Note: the PDK is modified. The flow below ran on ASAP7 with modified .lib files, in which the cells' delays, pin capacitances and power were randomly rescaled. The results are therefore not those of the original ASAP7. The other PDK files (.lef, .gds, wire RC) are unchanged.

**src/rtl/alu_exec_unit.sv**
```systemverilog
// alu_exec_unit: MIPS execute stage with a registered ALU-control decode, a flagged ALU and an independent PC/branch adder.
module alu_exec_unit #(
  parameter int WIDTH = 32,
  parameter logic [3:0] RESET_CTL = 4'b0010
) (
  input  logic             clk,
  input  logic             reset,
  input  logic [5:0]       alu_op,
  output logic [3:0]       alu_ctl,
  input  logic [WIDTH-1:0] a,
  input  logic [WIDTH-1:0] b,
  input  logic             cin,
  output logic [WIDTH-1:0] alu_res,
  output logic             zero,
  output logic             cout,
  output logic             ovf,
  input  logic [WIDTH-1:0] add_a,
  input  logic [WIDTH-1:0] add_b,
  output logic [WIDTH-1:0] add_sum
);
  localparam int M = WIDTH - 1;
  localparam logic [3:0] CTL_AND = 4'b0000;
  localparam logic [3:0] CTL_OR  = 4'b0001;
  localparam logic [3:0] CTL_ADD = 4'b0010;
  localparam logic [3:0] CTL_XOR = 4'b0011;
  localparam logic [3:0] CTL_SUB = 4'b0110;
  localparam logic [3:0] CTL_SLT = 4'b0111;
  localparam logic [3:0] CTL_NOR = 4'b1100;
  logic [3:0]     w_ctl_next;
  logic [WIDTH:0] w_sum;
  logic [WIDTH:0] w_diff;
  logic           w_add_ovf;
  logic           w_sub_ovf;
  logic           w_slt;
  // 6'h23 appears only under ADD: lw takes priority over subu
  always_comb begin
    w_ctl_next = CTL_ADD;
    case (alu_op)
      6'h22, 6'h04, 6'h05: w_ctl_next = CTL_SUB;
      6'h24, 6'h0C:        w_ctl_next = CTL_AND;
      6'h25, 6'h0D:        w_ctl_next = CTL_OR;
      6'h26, 6'h0E:        w_ctl_next = CTL_XOR;
      6'h27:               w_ctl_next = CTL_NOR;
      6'h2A, 6'h0A:        w_ctl_next = CTL_SLT;
      default:             w_ctl_next = CTL_ADD;
    endcase
  end
  always_ff @(posedge clk)
    alu_ctl <= reset ? RESET_CTL : w_ctl_next;
  assign w_sum     = {1'b0, a} + {1'b0, b} + {{WIDTH{1'b0}}, cin};
  assign w_diff    = {1'b0, a} + {1'b0, ~b} + {{WIDTH{1'b0}}, 1'b1};
  assign w_add_ovf = (a[M] == b[M]) && (w_sum[M] != a[M]);
  assign w_sub_ovf = (a[M] != b[M]) && (w_diff[M] != a[M]);
  // sign of the difference corrected by overflow gives a true signed compare
  assign w_slt     = w_diff[M] ^ w_sub_ovf;
  always_comb begin
    alu_res = '0;
    cout    = 1'b0;
    ovf     = 1'b0;
    case (alu_ctl)
      CTL_ADD: begin
        alu_res = w_sum[M:0];
        cout    = w_sum[WIDTH];
        ovf     = w_add_ovf;
      end
      CTL_SUB: begin
        alu_res = w_diff[M:0];
        cout    = w_diff[WIDTH];
        ovf     = w_sub_ovf;
      end
      CTL_AND: alu_res = a & b;
      CTL_OR:  alu_res = a | b;
      CTL_XOR: alu_res = a ^ b;
      CTL_NOR: alu_res = ~(a | b);
      CTL_SLT: alu_res = {{M{1'b0}}, w_slt};
      default: alu_res = '0;
    endcase
  end
  assign zero    = (alu_res == '0);
  assign add_sum = add_a + add_b;
endmodule

```
**config.mk**
```make
export PLATFORM = asap7
export DESIGN_NAME = alu_exec_unit
export DESIGN_NICKNAME = d
export VERILOG_FILES = /design/src/rtl/alu_exec_unit.sv
export SDC_FILE = /design/constraint.sdc
export NUM_CORES = 1
export LEC_CHECK = 0
export BUFFER_PORTS_ARGS = -buffer_cell BUFx2_ASAP7_75t_R
export CAP_MARGIN = 20
export CORE_ASPECT_RATIO = 0.5
export CORE_MARGIN = 2
export CORE_UTILIZATION = 30
export CORNER = TC
export CTS_CLUSTER_SIZE = 30
export DETAILED_ROUTE_END_ITERATION = 7
export SYNTH_ARGS = -nofsm -noshare
export SYNTH_HDL_FRONTEND = slang
export SYNTH_SLANG_ARGS = --single-unit
export TC_NLDM_LIB_FILES = /design/modified/asap7sc7p5t_AO_RVT_TT_nldm_211120.lib /design/modified/asap7sc7p5t_INVBUF_RVT_TT_nldm_220122.lib /design/modified/asap7sc7p5t_OA_RVT_TT_nldm_211120.lib /design/modified/asap7sc7p5t_SIMPLE_RVT_TT_nldm_211120.lib /design/modified/asap7sc7p5t_SEQ_RVT_TT_nldm_220123.lib
```
**constraint.sdc**
```tcl
# times in ps, capacitances in fF
create_clock -name clk -period 520 [get_ports clk]
set_input_delay 104 -clock clk [delete_from_list [all_inputs] [get_ports clk]]
set_output_delay 104 -clock clk [all_outputs]
set_load 3 [all_outputs]
```
**asap7_excerpts/config.mk**
```make
# Excerpt of asap7/config.mk
# A value set with ?= is a default, which the design's own settings replace.
export DONT_USE_CELLS          = *x1p*_ASAP7* *xp*_ASAP7*
export DONT_USE_CELLS          += SDF* ICG*
export IO_PLACER_H             ?= M4
export IO_PLACER_V             ?= M5
export MIN_ROUTING_LAYER       ?= M2
export MIN_CLK_ROUTING_LAYER   ?= M4
export MAX_ROUTING_LAYER       ?= M7
```
**asap7_excerpts/tech.lef**
```lef
# Excerpt of asap7/lef/asap7_tech_1x_201209.lef
LAYER M1
  TYPE ROUTING ;
  DIRECTION VERTICAL ;
  PITCH 0.036 ;
  WIDTH 0.018 ;
END M1
LAYER M2
  TYPE ROUTING ;
  DIRECTION HORIZONTAL ;
  WIDTH 0.018 ;
  PITCH 0.045 0.036 ;
END M2
LAYER M3
  TYPE ROUTING ;
  DIRECTION VERTICAL ;
  PITCH 0.036 ;
  WIDTH 0.018 ;
END M3
LAYER M4
  TYPE ROUTING ;
  DIRECTION HORIZONTAL ;
  PITCH 0.048 ;
  WIDTH 0.024 ;
END M4
LAYER M5
  TYPE ROUTING ;
  DIRECTION VERTICAL ;
  PITCH 0.048 ;
  WIDTH 0.024 ;
END M5
LAYER M6
  TYPE ROUTING ;
  DIRECTION HORIZONTAL ;
  PITCH 0.064 ;
  WIDTH 0.032 ;
END M6
LAYER M7
  TYPE ROUTING ;
  DIRECTION VERTICAL ;
  PITCH 0.064 ;
  WIDTH 0.032 ;
  TYPE ROUTING ;
  DIRECTION VERTICAL ;
END M7
# Excerpt of asap7/lef/asap7sc7p5t_28_R_1x_220121a.lef
SITE asap7sc7p5t
  CLASS CORE ;
  SIZE 0.054 BY 0.270 ;
END asap7sc7p5t
```
**asap7_excerpts/setRC.tcl**
```tcl
# Excerpt of asap7/setRC.tcl
# kohm/um and fF/um, for estimates until the routed wires are extracted.
set_layer_rc -layer M2 -resistance 4.62311E-02 -capacitance 1.84542E-01
set_layer_rc -layer M3 -resistance 3.63251E-02 -capacitance 1.53955E-01
set_layer_rc -layer M4 -resistance 2.03083E-02 -capacitance 1.89434E-01
set_layer_rc -layer M5 -resistance 1.93005E-02 -capacitance 1.71593E-01
set_layer_rc -layer M6 -resistance 1.18619E-02 -capacitance 1.76146E-01
set_layer_rc -layer M7 -resistance 1.25311E-02 -capacitance 1.47030E-01
set_wire_rc -signal -resistance 3.23151E-02 -capacitance 1.73323E-01
set_wire_rc -clock -resistance 5.13971E-02 -capacitance 1.44549E-01
```
**asap7_excerpts/modified/cells.lib**
```liberty
/* modified .lib (not the original values) */
/* An excerpt, not the whole library; the values are the modified ones that the flow read. Cells:
   for some kinds of gate, the type with the most instances after synthesis of the first run. Some
   cells of the worst setup path after synthesis of the first run are included. Delay tables are
   given for some arcs of that path, cut to the rows and columns near its slews and loads. Of an
   arc's conditions, only those that set its delay on the path are kept. The other tables are
   samples, cut to their first index points. All files have the units and conditions of the first.
   Other cells, attributes and tables are omitted. */
/* /design/modified/asap7sc7p5t_AO_RVT_TT_nldm_211120.lib (modified) */
library (asap7sc7p5t_AO_RVT_TT_nldm_211120) {
  delay_model : table_lookup;
  capacitive_load_unit (1,ff);
  leakage_power_unit : "1pW";
  time_unit : "1ps";
  voltage_unit : "1V";
  input_threshold_pct_fall : 50;
  input_threshold_pct_rise : 50;
  nom_voltage : 0.7;
  output_threshold_pct_fall : 50;
  output_threshold_pct_rise : 50;
  slew_lower_threshold_pct_fall : 10;
  slew_lower_threshold_pct_rise : 10;
  slew_upper_threshold_pct_fall : 90;
  slew_upper_threshold_pct_rise : 90;
  lu_table_template (delay_template_7x7_x1) {
    variable_1 : input_net_transition;
    variable_2 : total_output_net_capacitance;
  }
  cell (AO21x1_ASAP7_75t_R) {
    area : 0.08748;
    leakage_power () {
      value : 82.5064;
    }
    pin (Y) {
      direction : output;
      function : "(A1 * A2) + (B)";
      timing () {
        related_pin : "B";
        timing_sense : positive_unate;
        timing_type : combinational;
        when : "(!A1 * A2)";
        cell_rise (delay_template_7x7_x1) {
          index_1 ("5, 10, 20");
          index_2 ("0.72, 1.44");
          values ( \
            "8.52587, 10.4384", \
            "9.61905, 11.5353", \
            "11.4595, 13.3815" \
          );
        }
      }
    }
    pin (A1) {
      direction : input;
      capacitance : 0.389217;
      rise_capacitance : 0.389217;
      fall_capacitance : 0.383235;
    }
    pin (A2) {
      direction : input;
      capacitance : 0.399014;
      rise_capacitance : 0.399014;
      fall_capacitance : 0.398727;
    }
    pin (B) {
      direction : input;
      capacitance : 0.399516;
      rise_capacitance : 0.395157;
      fall_capacitance : 0.399516;
    }
  }
}
/* /design/modified/asap7sc7p5t_INVBUF_RVT_TT_nldm_220122.lib (modified) */
library (asap7sc7p5t_INVBUF_RVT_TT_nldm_211120) {
  lu_table_template (delay_template_7x7_x1) {
    variable_1 : input_net_transition;
    variable_2 : total_output_net_capacitance;
  }
  cell (BUFx2_ASAP7_75t_R) {
    area : 0.0729;
    leakage_power () {
      value : 160.983;
    }
    pin (Y) {
      direction : output;
      function : "A";
    }
    pin (A) {
      direction : input;
      capacitance : 0.384681;
      rise_capacitance : 0.384681;
      fall_capacitance : 0.384646;
    }
  }
  cell (BUFx6f_ASAP7_75t_R) {
    area : 0.1458;
    pin (Y) {
      direction : output;
      function : "A";
      timing () {
        related_pin : "A";
        timing_sense : positive_unate;
        timing_type : combinational;
        cell_rise (delay_template_7x7_x1) {
          index_1 ("5, 10, 20");
          index_2 ("2.88, 5.76");
          values ( \
            "11.1636, 13.0039", \
            "12.4791, 14.3157", \
            "14.9914, 16.8205" \
          );
        }
      }
    }
    pin (A) {
      direction : input;
      capacitance : 0.866066;
      rise_capacitance : 0.865217;
      fall_capacitance : 0.866066;
    }
  }
  cell (INVx1_ASAP7_75t_R) {
    area : 0.04374;
    leakage_power () {
      value : 32.7416;
    }
    pin (Y) {
      direction : output;
      function : "!A";
      timing () {
        related_pin : "A";
        timing_sense : negative_unate;
        timing_type : combinational;
        cell_fall (delay_template_7x7_x1) {
          index_1 ("5, 10, 20, 40, 80, 160");
          index_2 ("0.72, 1.44, 2.88, 5.76");
          values ( \
            "4.56394, 6.38113, 9.93936, 17.042", \
            "5.8619, 7.7213, 11.276, 18.3534", \
            "7.68064, 10.1645, 13.9853, 21.0497", \
            "10.0844, 13.5452, 18.6832, 26.6372", \
            "13.1917, 18.0256, 25.2294, 35.8283", \
            "17.1141, 23.7416, 33.7178, 48.4335" \
          );
        }
      }
    }
    pin (A) {
      direction : input;
      capacitance : 0.51454;
      rise_capacitance : 0.51454;
      fall_capacitance : 0.514307;
    }
  }
}
/* /design/modified/asap7sc7p5t_OA_RVT_TT_nldm_211120.lib (modified) */
library (asap7sc7p5t_OA_RVT_TT_nldm_211120) {
  lu_table_template (delay_template_7x7_x1) {
    variable_1 : input_net_transition;
    variable_2 : total_output_net_capacitance;
  }
  cell (OA21x2_ASAP7_75t_R) {
    area : 0.10206;
    leakage_power () {
      value : 206.274;
    }
    pin (Y) {
      direction : output;
      function : "(A1 * B) + (A2 * B)";
    }
    pin (A1) {
      direction : input;
      capacitance : 0.404919;
      rise_capacitance : 0.399416;
      fall_capacitance : 0.404919;
    }
    pin (A2) {
      direction : input;
      capacitance : 0.42697;
      rise_capacitance : 0.426265;
      fall_capacitance : 0.42697;
    }
    pin (B) {
      direction : input;
      capacitance : 0.418037;
      rise_capacitance : 0.418037;
      fall_capacitance : 0.412531;
    }
  }
  cell (OA221x2_ASAP7_75t_R) {
    area : 0.23328;
    pin (Y) {
      direction : output;
      function : "(A1 * B1 * C) + (A1 * B2 * C) + (A2 * B1 * C) + (A2 * B2 * C)";
      timing () {
        related_pin : "B1";
        timing_sense : positive_unate;
        timing_type : combinational;
        when : "(A1 * !A2 * !B2 * C)";
        cell_fall (delay_template_7x7_x1) {
          index_1 ("5, 10, 20, 40");
          index_2 ("1.44, 2.88");
          values ( \
            "21.1347, 23.7699", \
            "21.9343, 24.5692", \
            "23.5449, 26.1783", \
            "26.9217, 29.5515" \
          );
        }
      }
    }
    pin (A1) {
      direction : input;
      capacitance : 0.632219;
      rise_capacitance : 0.632219;
      fall_capacitance : 0.625982;
    }
    pin (A2) {
      direction : input;
      capacitance : 0.677518;
      rise_capacitance : 0.677518;
      fall_capacitance : 0.665823;
    }
    pin (B1) {
      direction : input;
      capacitance : 0.618744;
      rise_capacitance : 0.618744;
      fall_capacitance : 0.613348;
    }
    pin (B2) {
      direction : input;
      capacitance : 0.666165;
      rise_capacitance : 0.666165;
      fall_capacitance : 0.655568;
    }
    pin (C) {
      direction : input;
      capacitance : 0.655631;
      rise_capacitance : 0.655244;
      fall_capacitance : 0.655631;
    }
  }
}
/* /design/modified/asap7sc7p5t_SIMPLE_RVT_TT_nldm_211120.lib (modified) */
library (asap7sc7p5t_SIMPLE_RVT_TT_nldm_211120) {
  lu_table_template (delay_template_7x7_x1) {
    variable_1 : input_net_transition;
    variable_2 : total_output_net_capacitance;
  }
  power_lut_template (power_template_7x7_x1) {
    variable_1 : input_transition_time;
    variable_2 : total_output_net_capacitance;
  }
  cell (AND2x2_ASAP7_75t_R) {
    area : 0.08748;
    leakage_power () {
      value : 113.837;
    }
    pin (Y) {
      direction : output;
      function : "(A * B)";
      timing () {
        related_pin : "A";
        timing_sense : positive_unate;
        timing_type : combinational;
        cell_fall (delay_template_7x7_x1) {
          index_1 ("5, 10, 20");
          index_2 ("1.44, 2.88");
          values ( \
            "12.395, 14.3368", \
            "13.4695, 15.4713", \
            "15.7602, 17.6895" \
          );
        }
      }
      internal_power () {
        related_pin : "B";
        rise_power (power_template_7x7_x1) {
          index_1 ("5, 10");
          index_2 ("1.44, 2.88, 5.76");
          values ( \
            "0.168093, 0.175703, 0.183495", \
            "0.164846, 0.172373, 0.180344" \
          );
        }
      }
    }
    pin (A) {
      direction : input;
      capacitance : 0.502659;
      rise_capacitance : 0.502659;
      fall_capacitance : 0.488907;
    }
    pin (B) {
      direction : input;
      capacitance : 0.547375;
      rise_capacitance : 0.547066;
      fall_capacitance : 0.547375;
    }
  }
  cell (MAJx2_ASAP7_75t_R) {
    area : 0.13122;
    leakage_power () {
      value : 228.104;
    }
    pin (Y) {
      direction : output;
      function : "(A * B) + (A * C) + (B * C)";
      timing () {
        related_pin : "C";
        timing_sense : positive_unate;
        timing_type : combinational;
        when : "(!A * B)";
        cell_fall (delay_template_7x7_x1) {
          index_1 ("5, 10, 20");
          index_2 ("1.44, 2.88");
          values ( \
            "26.0185, 29.4278", \
            "27.5783, 30.9918", \
            "30.3419, 33.7562" \
          );
        }
      }
      internal_power () {
        related_pin : "C";
        when : "(!A * B)";
        rise_power (power_template_7x7_x1) {
          index_1 ("5, 10, 20");
          index_2 ("1.44, 2.88, 5.76");
          values ( \
            "0.0957471, 0.100319, 0.105782", \
            "0.0924385, 0.0971891, 0.10304", \
            "0.0884326, 0.0923, 0.0974787" \
          );
        }
      }
    }
    pin (A) {
      direction : input;
      capacitance : 0.519928;
      rise_capacitance : 0.519611;
      fall_capacitance : 0.519928;
    }
    pin (B) {
      direction : input;
      capacitance : 0.981108;
      rise_capacitance : 0.97333;
      fall_capacitance : 0.981108;
    }
    pin (C) {
      direction : input;
      capacitance : 0.834339;
      rise_capacitance : 0.834339;
      fall_capacitance : 0.833615;
    }
  }
  cell (NAND2x1_ASAP7_75t_R) {
    area : 0.08748;
    leakage_power () {
      value : 83.9367;
    }
    pin (Y) {
      direction : output;
      function : "(!A) + (!B)";
      timing () {
        related_pin : "A";
        timing_sense : negative_unate;
        timing_type : combinational;
        cell_rise (delay_template_7x7_x1) {
          index_1 ("5, 10, 20");
          index_2 ("0.72, 1.44");
          values ( \
            "8.09414, 10.4062", \
            "9.43215, 11.8201", \
            "12.2855, 14.6285" \
          );
        }
      }
    }
    pin (A) {
      direction : input;
      capacitance : 0.910968;
      rise_capacitance : 0.910968;
      fall_capacitance : 0.877653;
    }
    pin (B) {
      direction : input;
      capacitance : 0.911105;
      rise_capacitance : 0.909736;
      fall_capacitance : 0.911105;
    }
  }
  cell (NOR2x1_ASAP7_75t_R) {
    area : 0.08748;
    leakage_power () {
      value : 45.1345;
    }
    pin (Y) {
      direction : output;
      function : "(!A * !B)";
      timing () {
        related_pin : "B";
        timing_sense : negative_unate;
        timing_type : combinational;
        cell_rise (delay_template_7x7_x1) {
          index_1 ("5, 10, 20, 40");
          index_2 ("0.72, 1.44, 2.88");
          values ( \
            "5.42515, 7.36751, 11.1327", \
            "6.41088, 8.4014, 12.1258", \
            "8.10341, 10.4446, 14.2712", \
            "10.3459, 13.4732, 18.388" \
          );
        }
      }
    }
    pin (A) {
      direction : input;
      capacitance : 0.89121;
      rise_capacitance : 0.857731;
      fall_capacitance : 0.89121;
    }
    pin (B) {
      direction : input;
      capacitance : 0.90529;
      rise_capacitance : 0.90529;
      fall_capacitance : 0.903092;
    }
  }
  cell (OR2x2_ASAP7_75t_R) {
    area : 0.08748;
    leakage_power () {
      value : 130.662;
    }
    pin (Y) {
      direction : output;
      function : "(A) + (B)";
      timing () {
        related_pin : "A";
        timing_sense : positive_unate;
        timing_type : combinational;
        cell_rise (delay_template_7x7_x1) {
          index_1 ("5, 10");
          index_2 ("1.44, 2.88, 5.76");
          values ( \
            "13.6438, 16.1316, 20.5821", \
            "14.9447, 17.4443, 21.8968" \
          );
        }
      }
    }
    pin (A) {
      direction : input;
      capacitance : 0.400306;
      rise_capacitance : 0.391412;
      fall_capacitance : 0.400306;
    }
    pin (B) {
      direction : input;
      capacitance : 0.411404;
      rise_capacitance : 0.411404;
      fall_capacitance : 0.410452;
    }
  }
  cell (XOR2x2_ASAP7_75t_R) {
    area : 0.16038;
    leakage_power () {
      value : 222.544;
    }
    pin (Y) {
      direction : output;
      function : "(A * !B) + (!A * B)";
      timing () {
        related_pin : "A";
        timing_sense : positive_unate;
        timing_type : combinational;
        when : "!B";
        cell_rise (delay_template_7x7_x1) {
          index_1 ("5, 10");
          index_2 ("1.44, 2.88");
          values ( \
            "12.0946, 14.1458", \
            "12.728, 14.7777" \
          );
        }
      }
      internal_power () {
        related_pin : "B";
        when : "!A";
        rise_power (power_template_7x7_x1) {
          index_1 ("5, 10");
          index_2 ("1.44, 2.88");
          values ( \
            "0.164389, 0.16953", \
            "0.162062, 0.167487" \
          );
        }
      }
    }
    pin (A) {
      direction : input;
      capacitance : 0.709044;
      rise_capacitance : 0.646143;
      fall_capacitance : 0.709044;
    }
    pin (B) {
      direction : input;
      capacitance : 0.748464;
      rise_capacitance : 0.748464;
      fall_capacitance : 0.742539;
    }
  }
}
/* /design/modified/asap7sc7p5t_SEQ_RVT_TT_nldm_220123.lib (modified) */
library (asap7sc7p5t_SEQ_RVT_TT_nldm_220123) {
  lu_table_template (delay_template_7x7) {
    variable_1 : input_net_transition;
    variable_2 : total_output_net_capacitance;
  }
  cell (DFFHQNx1_ASAP7_75t_R) {
    area : 0.2916;
    leakage_power () {
      value : 170.005;
    }
    pin (QN) {
      direction : output;
      function : "IQN";
      timing () {
        related_pin : "CLK";
        timing_sense : non_unate;
        timing_type : rising_edge;
        cell_rise (delay_template_7x7) {
          index_1 ("5, 10, 20");
          index_2 ("0.72, 1.44, 2.88");
          values ( \
            "28.1314, 31.0551, 35.8169", \
            "29.1668, 32.0938, 36.8567", \
            "31.1218, 34.0496, 38.812" \
          );
        }
      }
    }
    pin (CLK) {
      direction : input;
      capacitance : 0.346557;
      rise_capacitance : 0.346361;
      fall_capacitance : 0.346557;
    }
    pin (D) {
      direction : input;
      capacitance : 0.40794;
      rise_capacitance : 0.40794;
      fall_capacitance : 0.405665;
    }
    ff (IQN,IQNN) {
      clocked_on : "CLK";
      next_state : "!D";
    }
  }
}
```
Results with the modified .lib:
### Yosys cells after proc, flatten, opt, wreduce, memory -nomap -nowiden

Cells that the tools add are included.

* bits in registers: 4
* bits in latches: 0
* bits in writable memories: 0
* ROM bits: 0
* bits of input ports: 137
* output and inout port bits: 71
* memories kept: 0

* $add $sub $neg: 5
* multipliers: 0
* divide/modulo/power cells: 0
* $lt $le $gt $ge: 0
* equal/unequal tests: 22
* shifts and indexed selects: 0
* multiplexer cells: 4
* bitwise gates (word level): 6
* reductions and logical operators: 9

Operator list (number)
* $pmux 32 s7: 1
* $add 32x32->33: 2
* $not 32->32: 2
* $eq 6x6->1 const B: 6
* $add 33x1->33: 1
* $add 33x1->33 const B: 1
* $add 32x32->32: 1
* $and 32x32->32: 1
* $logic_not 32->1: 1
* $or 32x32->32: 1
* $xor 32x32->32: 1
* $eq 6x4->1 const B: 4
* $pmux 4 s6: 1
* $eq 6x3->1 const B: 2
* $eq 4x2->1 const B: 2
* $eq 4x3->1 const B: 2
* $reduce_or 2->1: 4
* $eq 4x1->1 const B: 1
* $eq 4x4->1 const B: 1
* $logic_not 4->1: 1
* $pmux 1 s2: 2
* $ne 1x1->1: 3
* $reduce_or 3->1: 1
* $logic_and 1x1->1: 2
* 2 further kinds: 2

### Depth between registers and ports, before layout

Gate-level depths: netlist of the first run.

* depth after elaboration: 8
* depth in mapped cells: 15
* mapped depth without buffers: 14

### Worst setup path after synthesis of the first run

No wires, ideal clock.

* kind: input port to output port
* from: input port a[0]
* to: output port cout
* arrival: 371.7 ps
* setup slack: 44.3 ps
* stages: 15
* buffers on the path: 1
* path through: INVx1 -> AND2x2 -> FAx1 -> INVx1 -> MAJx2 -> MAJx2 -> OA22x2 -> OA221x2 -> OA31x2 -> OA31x2 -> MAJx2 -> MAJx2 -> NOR2x1 -> AO21x1 -> BUFx6f

* longest elaborated chain between the ends: 3
* elaborated cells between the ends (all ways): 5
* those cells by class: add/sub (4); mux (1)

RTL lines
* start: declaration: RTL line 10 `input logic [WIDTH-1:0] a,`
* $add 32x32->33 (on tied branches): RTL line 51, 50
* $add 33x1->33 (on tied branches): RTL line 51, 50
* $pmux 1 s2 *: RTL line 60 `case (alu_ctl)`
* end: declaration: RTL line 15 `output logic cout,`

Mark *: on every way between the ends. The rest lies on a longest branch, timed or not.

### Worst setup path after layout of the first run

Same ends and word-level chain as after synthesis.

### Use of the excerpt's cells after synthesis of the first run

Cells by type
* AND2x2: number 119, total area 10.410 um2
* AO21x1: number 107, total area 9.360 um2
* XOR2x2: number 100, total area 16.038 um2
* INVx1: number 91, total area 3.980 um2
* MAJx2: number 84, total area 11.022 um2
* BUFx2: number 76, total area 5.540 um2
* NAND2x1: number 52, total area 4.549 um2
* NOR2x1: number 42, total area 3.674 um2
* OA21x2: number 41, total area 4.184 um2
* OR2x2: number 30, total area 2.624 um2
* DFFHQNx1: number 4, total area 1.166 um2
* BUFx6f: number 3, total area 0.437 um2
* OA221x2: number 2, total area 0.467 um2
* other types (34): number 390, total area 50.053 um2
* all cells: number 1141, total area 123.507 um2

### Worst setup path after synthesis of the first run, arc by arc

No wires, ideal clock.

* kind: input port to output port
* input arrival: 104.0 ps

Arc by arc
* INVx1: pins A -> Y, edges rise -> fall, slew at the input 0.0 ps, load capacitance 1.70 fF, arc delay 5.7 ps
* AND2x2: pins A -> Y, edges fall -> fall, slew at the input 9.5 ps, load capacitance 1.30 fF, arc delay 13.2 ps
* FAx1: pins CI -> CON, edges fall -> rise, slew at the input 5.9 ps, load capacitance 1.26 fF, arc delay 22.3 ps
* INVx1: pins A -> Y, edges rise -> fall, slew at the input 41.7 ps, load capacitance 0.83 fF, arc delay 10.8 ps
* MAJx2: pins C -> Y, edges fall -> fall, slew at the input 11.7 ps, load capacitance 0.83 fF, arc delay 26.6 ps
* MAJx2: pins C -> Y, edges fall -> fall, slew at the input 9.8 ps, load capacitance 1.91 fF, arc delay 28.6 ps
* OA22x2: pins B1 -> Y, edges fall -> fall, slew at the input 13.3 ps, load capacitance 2.60 fF, arc delay 20.9 ps
* OA221x2: pins B1 -> Y, edges fall -> fall, slew at the input 10.6 ps, load capacitance 2.53 fF, arc delay 24.0 ps
* OA31x2: pins A1 -> Y, edges fall -> fall, slew at the input 11.7 ps, load capacitance 2.21 fF, arc delay 18.6 ps
* OA31x2: pins A3 -> Y, edges fall -> fall, slew at the input 10.7 ps, load capacitance 2.06 fF, arc delay 17.9 ps
* MAJx2: pins C -> Y, edges fall -> fall, slew at the input 10.4 ps, load capacitance 0.83 fF, arc delay 26.2 ps
* MAJx2: pins C -> Y, edges fall -> fall, slew at the input 9.8 ps, load capacitance 0.90 fF, arc delay 26.3 ps
* NOR2x1: pins B -> Y, edges fall -> rise, slew at the input 10.1 ps, load capacitance 0.40 fF, arc delay 5.5 ps
* AO21x1: pins B -> Y, edges rise -> rise, slew at the input 6.4 ps, load capacitance 0.87 fF, arc delay 9.2 ps
* BUFx6f: pins A -> Y, edges rise -> rise, slew at the input 7.5 ps, load capacitance 3.00 fF, arc delay 11.9 ps

* arrival: 371.7 ps
* data required time: 416.0 ps
* setup slack: 44.3 ps

Results with the modified .lib:
==> results of run 1 <==
-- metrics by stage --
step	instance area, µm²	utilization	instances	total power (W)
after detailed placement	136	0.337	1393	0.000367
after global routing	136	0.339	1396	0.000403
after CTS	136	0.339	1396	0.000386
final	136	0.339	1396	0.000385
after floorplan	124	-	1141	0.000293
after global placement	136	0.337	1393	0.000367
-- how the worst max path moves through the flow --
stage	endpoint	cells past startpoint
2_1_floorplan	cout	15
3_3_place_gp	cout	15
3_5_place_dp	cout	16
4_1_cts	cout	16
5_1_grt	cout	16
6_report	cout	16
-- placed cells by master, fill, tap and decap left out, types with 7 or more instances in the layout --
| cell | n |
|---|---|
| AND2x2 | 119 |
| AO221x1 | 25 |
| AO32x1 | 49 |
| BUFx2 | 207 |
| AND4x1 | 20 |
| AO22x1 | 7 |
| AOI221x1 | 17 |
| AOI211x1 | 9 |
| OAI21x1 | 13 |
| MAJx2 | 84 |
| AO31x2 | 7 |
| BUFx3 | 9 |
| AOI21x1 | 28 |
| OA21x2 | 41 |
| OA211x2 | 14 |
| AO21x1 | 107 |
| OR4x1 | 13 |
| XNOR2x2 | 29 |
| OR2x2 | 30 |
| INVx1 | 91 |
| XOR2x2 | 100 |
| NAND2x1 | 52 |
| OR3x1 | 28 |
| NOR2x1 | 42 |
| AND3x1 | 64 |
-- power groups by stage --
stage                     sequential [W]  combinational [W]  clock (W)
final                         0.00000631           0.000360  0.0000182
after global placement        0.00000640           0.000361          0
after global routing          0.00000632           0.000378  0.0000191
after detailed placement      0.00000640           0.000360          0
after CTS                     0.00000631           0.000362  0.0000184
after floorplan               0.00000616           0.000287          0
-- worst max-delay path, delay by kind of cell --
family,cells,cell delay (ps)
AOI/OAI and AO/OA,5,97
adders and majority gates,5,136
buffers and inverters,4,47
and+or+nand+nor,2,20
-- cell type report --
cell class,instances,area [µm²]
Clock buffer,3,0.525
Inverter,94,4.21
Multi-Input combinational cell,948,110
Timing Repair Buffer,216,15.9
Tap cell,131,3.82
Fill cell,2063,266
Sequential cell,4,1.17
-- layer usage --
layer / wire [µm] / up-vias / part of all wire / GRT usage
M7: 0 / - / 0 / 0
M6: 0 / 0 / 0 / 0
M5: 257 / 2 / 0.070 / 0.0286
M4: 364 / 170 / 0.099 / 0.0185
M3: 1790 / 728 / 0.49 / 0.146
M2: 1280 / 6074 / 0.35 / 0.145
M1: - / 4338 / - / -
-- kinds of logic after synthesis --
logic type                 after synthesis  share of synthesized area
xor gates and xnor gates               131                      0.170
DFF                                      4                    0.00944
adders and majority gates               87                     0.0942
and+or+nand+nor                        387                      0.291
AOI/OAI and AO/OA                      343                      0.340
buffers and inverters                  189                     0.0960
==> results.md, run 1 <==
- Minimum clock period after layout: ~500 ps
- Psw: around 0.0002 W
- Die area: approximately 600 µm²
- Cells after synthesis: 1,141
- Antenna diode count: 0
- Std cell rows: 52
- Global placer's final weighted congestion: just under 0.6
- RSZ-0062 raised after global routing: no
- Asr flop ratio synth: 0
- Max rail drop VDD: 0.895 mV
- Post-synth top area share: 0.130
- Worst setup SP type: input pin
- Worst Setup End Kind: output pin
- Avg Inst Size Synth: between 0.1 and 0.15 µm²
- Slew margin rel.: 0.703
- Top-count cell post-synth: AND2x2
- Core box area: 402 µm²
- Crit-path cells: BUFx2 > INVx1 > AND2x2 > FAx1 > INVx1 > MAJx2 > MAJx2 > OA22x2 > OA221x2 > OA31x2 > OA31x2 > MAJx2 > MAJx2 > NOR2x1 > AO21x1 > BUFx2
- Count of final hold-check violations: 0
- Synth area leader: XOR2x2
- Placement Setup Slack: approximately 11 ps
- Vias: 11,300
- Iter 0 DRT Violations: roughly 310
- Global-route wire length before repair: 5.54 mm
- Routed Antenna Nets: 0
- Max FFs per register: 4
- Final hold slack: a little over 90 ps
- Crit path DAT: 408 ps
- Nets: around 1,400
- Final Cycle Share: 0.984
- Gr usage total: 0.0698
- # DRC: 0
- Synth top area cells: XOR2x2, MAJx2, AND2x2
- Sequential share of the synthesized area: 0.00944
- Clock slew at reported path FFs: between 6 and 7 ps
- Die width: approximately 33 µm
- Post-cts sizing count: 0
- Worst-path maximum fanout: 5
- CP max-delay cell: MAJx2
- Leakage: around 95 nW
- Worst hold path class: in -> reg
- CTS Hold Bufs: 0
- # setup viols final: 0
- Layout cell share with drive strength beyond 1: 0.533
- Hold depth: 2
- Hold EP: alu_ctl[3]
- Least-Margin Pin Slew: 95.0 ps
- Vias in the first global route: between 10,000 and 15,000
- WP data required: slightly above 400 ps
- Critical path launch point: a[0]
- Design internal power: ~0.00019 W
- Htree depth: 1
- Die Ht: around 18 µm
- Clock share of power: 0.047
- IO Port Bufs: 207
- Max-Cap Viols: 0
- Logic pwr share: 0.936
- Status: finished clean
- Largest net degree at the start of global routing: 38
- CTS sink cnt: 4
- Max incr delay on CP: 30 ps
- Inserted Clock Buffers: 3
- Final WL: around 3.7 mm
- Top FF cell, synth: DFFHQNx1
- CP most frequent cell: MAJx2
- Io pins: 208
- Mapped Area: 124 µm²
- Max Clk Rate: 1950 MHz
- Area delta synth->final: 10.2%
- Final slew viol count: 0
- Most flop-heavy register: alu_ctl
- Hpwl dp: between 3 and 4 mm
- Grt total ovfl: 0
- Sequential Power Share: 0.016
- Total power density per cell area: between 2000 and 3000 nW/µm²
- Netlist cell types: 47
- Largest regs: alu_ctl x4
- DR pass1 iterations: 4
- CTS max path bufs: 2
- Mean number of vias per cell: roughly 8.1
- Synth Warn #: 1
- Synth top cells by count: AND2x2, AO21x1, XOR2x2
- Worst setup margin: slightly above 8 ps
- Sw Ratio: 0.507
- Post-CTS Setup Bufs: 0
- Yosys reg bits: 4
- CP Class: in -> out
- Setup_tns: 0 ps
- CTS root buf: BUFx8
- CTS tree: built
- Starting Density: 0.307
- WL/cell: roughly 2.6 µm
- Hold Startpoint: alu_op[1]
- Post-synthesis net count: 1,281
No activity file was read; power rests on OpenSTA's default activity.
==> run 2: changes to the inputs <==
--- a/config.mk
+++ b/config.mk
@@ -8,11 +8,11 @@
 export BUFFER_PORTS_ARGS = -buffer_cell BUFx2_ASAP7_75t_R
 export CAP_MARGIN = 20
 export CORE_ASPECT_RATIO = 0.5
-export CORE_MARGIN = 2
 export CORE_UTILIZATION = 30
 export CORNER = TC
 export CTS_CLUSTER_SIZE = 30
 export DETAILED_ROUTE_END_ITERATION = 7
+export REMOVE_ABC_BUFFERS = 1
 export SYNTH_ARGS = -nofsm -noshare
 export SYNTH_HDL_FRONTEND = slang
 export SYNTH_SLANG_ARGS = --single-unit
Results with the modified .lib:
==> results.md, run 2 (synthesized netlist as in run 1, its figures left out) <==
- Sw Ratio: 0.507 (about the same)
- Core box area: 402 µm² (unchanged)
- CP Class: in -> out
- Max rail drop VDD: 0.800 mV (-11%)
- Iter 0 DRT Violations: 333 (+8.1%)
- Inserted Clock Buffers: 3 (unchanged)
- CTS root buf: BUFx8
- Final hold slack: 91.9 ps (+0.226 ps)
- Htree depth: 1 (unchanged)
- Final WL: 3.50 mm (-5.3%)
- # DRC: 0 (unchanged)
- Fin area: 136 µm² (unchanged)
- Nets: 1,407 (unchanged)
- Hpwl dp: 2.91 mm (-6.0%)
- Mean number of vias per cell: 8.05 (-0.62%)
- Most flop-heavy register: alu_ctl
- Status: finished clean
- Post-DP Area: 136 µm² (unchanged)
- Max FFs per register: 4 (unchanged)
- Worst hold path class: in -> reg
- Largest regs: alu_ctl x4
- Die width: 30.7 µm (-6.1%)
- CTS sink cnt: 4 (unchanged)
- Sequential Power Share: 0.017 (about the same)
- Least-Margin Pin Slew: 94.2 ps (-0.749 ps)
- DR pass1 iterations: 4 (unchanged)
- Antenna diode count: 0 (unchanged)
- Area delta synth->final: 10.2% (unchanged)
- Minimum clock period after layout: 510 ps (-2.13 ps)
- Layout cell share with drive strength beyond 1: 0.533 (unchanged)
- Count of final hold-check violations: 0 (unchanged)
- Clock share of power: 0.047 (about the same)
- Vias: 11,200 (-0.62%)
- Post-CTS Setup Bufs: 0 (unchanged)
- Clock slew at reported path FFs: 6 ps (about the same)
- Psw: 0.000195 W (about the same)
- Grt total ovfl: 0 (unchanged)
- Std cell rows: 52 (unchanged)
- CTS Hold Bufs: 0 (unchanged)
- CTS max path bufs: 2 (unchanged)
- Vias in the first global route: 10,300 (-0.25%)
- Post-cts sizing count: 0 (unchanged)
- WL M4: 289 µm (-21%)
- IO Port Bufs: 207 (unchanged)
- Leakage: 94.7 nW (about the same)
- Max-Cap Viols: 0 (unchanged)
- Setup_tns: 0 ps (unchanged)
- Commonest non-fill, non-tap cell in the layout: BUFx2
- CTS tree: built
- Routed Antenna Nets: 0 (unchanged)
- Design internal power: 0.000190 W (about the same)
- Gr usage total: 0.0803 (+0.0105)
- Sequential Area: 1.17 µm² (unchanged)
- Worst setup SP type: input pin
- Max Clk Rate: 1960 MHz (+0.42%)
- Worst-path maximum fanout: 5 (unchanged)
- Wire length on M3: 1.72 mm (-3.8%)
- Most frequent cells in the layout: BUFx2, AND2x2, AO21x1
- Starting Density: 0.307 (unchanged)
- Final slew viol count: 0 (unchanged)
- # setup viols final: 0 (unchanged)
- Crit path DAT: 406 ps (-2 ps)
- Die Ht: 16.3 µm (-11%)
- WL/cell: 2.50 µm (-5.3%)
- Final Cycle Share: 0.980 (-0.00410)
- Die area: 502 µm² (-16%)
- Multi-input gate area: 110 µm² (unchanged)
- RSZ-0062 raised after global routing: no
- Logic pwr share: 0.935 (about the same)
- Io pins: 208 (unchanged)
- WP data required: 416 ps (about the same)
- Total power density per cell area: 2830 nW/µm² (about the same)
- Global-route wire length before repair: 5.23 mm (-5.6%)
- Largest net degree at the start of global routing: 38 (unchanged)
- Worst Setup End Kind: output pin
- Global placer's final weighted congestion: 0.596 (+3.2%)
- Filler cells: 2,046 (-0.82%)
- Wl on M2: 1.27 mm (-0.55%)
- Slew margin rel.: 0.706 (+0.00234)
-- run 2: cell counts in the layout (fill, tap and decap cells not counted) --
Identical to the previous run, type by type.
-- run 2: area by class of cell --
| class | count | area share |
|---|---|---|
| sequential | 4 | 0.00857 |
| inverter | 94 | 0.0310 |
| timing repair buffer | 216 | 0.117 |
| tap | 131 | 0.0281 |
| multi-input combinational | 948 | 0.812 |
| clock buffer | 3 | 0.00386 |
-- run 2: worst paths after layout --
path	start	endpoint	slack [ps]	depth (start not counted)
hold / removal	alu_op[1]	alu_ctl[3]	92	2
setup / recovery	a[0]	cout	10	16
-- run 2: power by group through the flow --
stage / Sequential (W) / Clock, W / Combinational (W)
final: 0.00000664 / 0.0000182 / 0.000360
after global routing: 0.00000668 / 0.0000189 / 0.000376
after CTS: 0.00000664 / 0.0000184 / 0.000360
after detailed placement: 0.00000673 / 0 / 0.000358
after global placement: 0.00000673 / 0 / 0.000359
after floorplan: 0.00000684 / 0 / 0.000263
-- run 2: metal layers --
layer,part of all wire,vias to the layer above,track usage
M4,0.083,172,0.0157
M2,0.36,6044,0.170
M1,-,4338,-
M6,0.00029,0,0
M7,0,-,0
M3,0.49,686,0.173
M5,0.060,2,0.0276
-- run 2: through the flow --
stage / instances / total power [W] / setup slack (ps) / utilization
detailed placement: 1393 / 0.000365 / 13.0 / 0.337
global placement: 1393 / 0.000366 / 12.1 / 0.337
global route: 1396 / 0.000401 / 3.63 / 0.339
CTS: 1396 / 0.000385 / 11.8 / 0.339
finish: 1396 / 0.000385 / 10.3 / 0.339
floorplan: 1046 / 0.000270 / 50.0 / -
-- run 2: worst max-delay path, cell delays in order --
cell     delay, ps
BUFx2           11
INVx1            8
AND2x2          14
FAx1            23
INVx1           11
MAJx2           27
MAJx2           30
OA22x2          22
OA221x2         27
OA31x2          20
OA31x2          19
MAJx2           27
MAJx2           27
NOR2x1           6
AO21x1           9
BUFx2           16
==> run 3: changes to the inputs <==
--- a/config.mk
+++ b/config.mk
@@ -8,10 +8,12 @@
 export BUFFER_PORTS_ARGS = -buffer_cell BUFx2_ASAP7_75t_R
 export CAP_MARGIN = 20
 export CORE_ASPECT_RATIO = 0.5
-export CORE_UTILIZATION = 30
+export CORE_UTILIZATION = 50
 export CORNER = TC
 export CTS_CLUSTER_SIZE = 30
 export DETAILED_ROUTE_END_ITERATION = 7
+export HOLD_SLACK_MARGIN = 8.0
+export PLACE_DENSITY = 0.75
 export REMOVE_ABC_BUFFERS = 1
 export SYNTH_ARGS = -nofsm -noshare
 export SYNTH_HDL_FRONTEND = slang
Results with the modified .lib:
==> results.md, run 3 (synthesized netlist as in run 1, its figures left out) <==
- IO Port Bufs: 207 (unchanged)
- Least-Margin Pin Slew: 106 ps (+11.3 ps)
- Max rail drop VDD: 1.14 mV (+42%)
- CTS max path bufs: 2 (unchanged)
- Max-Cap Viols: 0 (unchanged)
- Io pins: 208 (unchanged)
- CP most frequent cell: MAJx2
- Post-CTS Setup Bufs: 0 (unchanged)
- Core box area: 240 µm² (-40%)
- Routed Antenna Nets: 0 (unchanged)
- Iter 0 DRT Violations: 293 (-12%)
- Max FFs per register: 4 (unchanged)
- Vias in the first global route: 10,600 (+3.0%)
- Die Ht: 13.1 µm (-20%)
- Die area: 318 µm² (-37%)
- Worst Setup End Kind: output pin
- CP max-delay cell: MAJx2
- Area delta synth->final: 8.91%
- Max Clk Rate: 1960 MHz (-0.33%)
- Antenna diode count: 0 (unchanged)
- Overall Power: 0.000384 W (-0.13%)
- Largest net degree at the start of global routing: 49 (+29%)
- Slew margin rel.: 0.670 (-0.0353)
- Minimum clock period after layout: 511 ps (+1.67 ps)
- Largest regs: alu_ctl x4
- Buf/Inv on CP: 3 (-1)
- CTS sink cnt: 4 (unchanged)
- Post-cts sizing count: 0 (unchanged)
- Clock slew at reported path FFs: 6 ps (about the same)
- Crit-path cells: BUFx2 > AND2x2 > FAx1 > INVx1 > MAJx2 > MAJx2 > OA22x2 > OA221x2 > OA31x2 > OA31x2 > MAJx2 > MAJx2 > NOR2x1 > AO21x1 > BUFx2
- Worst setup SP type: input pin
- Die width: 24.2 µm (-21%)
- Top Family by Delay on Critical Path: adder cells
- Setup_tns: 0 ps (unchanged)
- Most frequent cells in the layout: BUFx2, AND2x2, AO21x1
- Final WL: 3.33 mm (-4.8%)
- # DRC: 0 (unchanged)
- CTS root buf: BUFx8
- Nets: 1,406 (-0.071%)
- Commonest non-fill, non-tap cell in the layout: BUFx2
- Vias: 11,600 (+2.8%)
- Layout cell share with drive strength beyond 1: 0.532 (about the same)
- Max incr delay on CP: 30 ps (about the same)
- Inserted Clock Buffers: 3 (unchanged)
- Gr usage total: 0.121 (+0.0410)
- Htree depth: 1 (unchanged)
- Worst hold path class: in -> reg
- RSZ-0062 raised after global routing: no
- # setup viols final: 0 (unchanged)
- Leakage: 94.5 nW (-0.25%)
- Starting Density: 0.515 (+0.208)
- Status: finished clean
- Most flop-heavy register: alu_ctl
- Hpwl dp: 2.74 mm (-5.8%)
- Final Cycle Share: 0.983 (+0.00322)
- Final slew viol count: 0 (unchanged)
- Global-route wire length before repair: 5.21 mm (-0.27%)
- Crit path DAT: 407 ps (+2 ps)
- Worst-path maximum fanout: 7 (+2)
- Std cell rows: 40 (-23%)
- CTS tree: built
- WL/cell: 2.48 µm (-1.1%)
- Global placer's final weighted congestion: 0.619 (+3.9%)
- CTS Hold Bufs: 0 (unchanged)
- Grt total ovfl: 0 (unchanged)
- WP data required: 416 ps (about the same)
- DR pass1 iterations: 6 (+2)
- Count of final hold-check violations: 0 (unchanged)
- Total power density per cell area: 2860 nW/µm² (+1.0%)
- CP Class: in -> out
- Mean number of vias per cell: 8.60 (+6.8%)
## run 3: changes by cell type in the layout (fill, tap and decap cells not counted), sizes merged
cell  before  now
BUF      219  218
## run 3: metal layers
layer / GRT usage / routed length [µm] / vias up
M7: 0 / 0 / -
M6: 0 / 0 / 0
M5: 0.0267 / 124 / 0
M4: 0.0368 / 493 / 146
M3: 0.243 / 1560 / 975
M2: 0.281 / 1150 / 6099
M1: - / - / 4337
## run 3: path summary, 6_finish.rpt
kind,from,end,slack [ps],cells past startpoint
setup / recovery,b[0],cout,9,15
hold / removal,alu_op[1],alu_ctl[3],92,2
## run 3: area by class of cell
class | instances | area (µm²)
clock buffer | 3 | 0.525
multi-input combinational | 948 | 110
sequential | 4 | 1.17
timing repair buffer | 215 | 15.8
inverter | 94 | 4.21
fill | 1348 | 105
tap | 80 | 2.33
## run 3: power by group
part | internal [W] | switching (W)
sequential | 0.00000599 | 0.000000650
combinational | 0.000169 | 0.000191
clock | 0.0000151 | 0.00000296
total | 0.000190 | 0.000194
## run 3: metrics by stage
stage                     cell area [µm²]  instances  hold slack (ps)  utilization  worst slack [ps]
after floorplan                       116       1046              105            -              50.0
after global placement                134       1341              122        0.559              14.0
after detailed placement              134       1341              122        0.559              12.6
after CTS                             135       1344             91.7        0.561              11.3
after global routing                  135       1344             92.2        0.561              1.63
final                                 135       1344             91.9        0.561              8.63
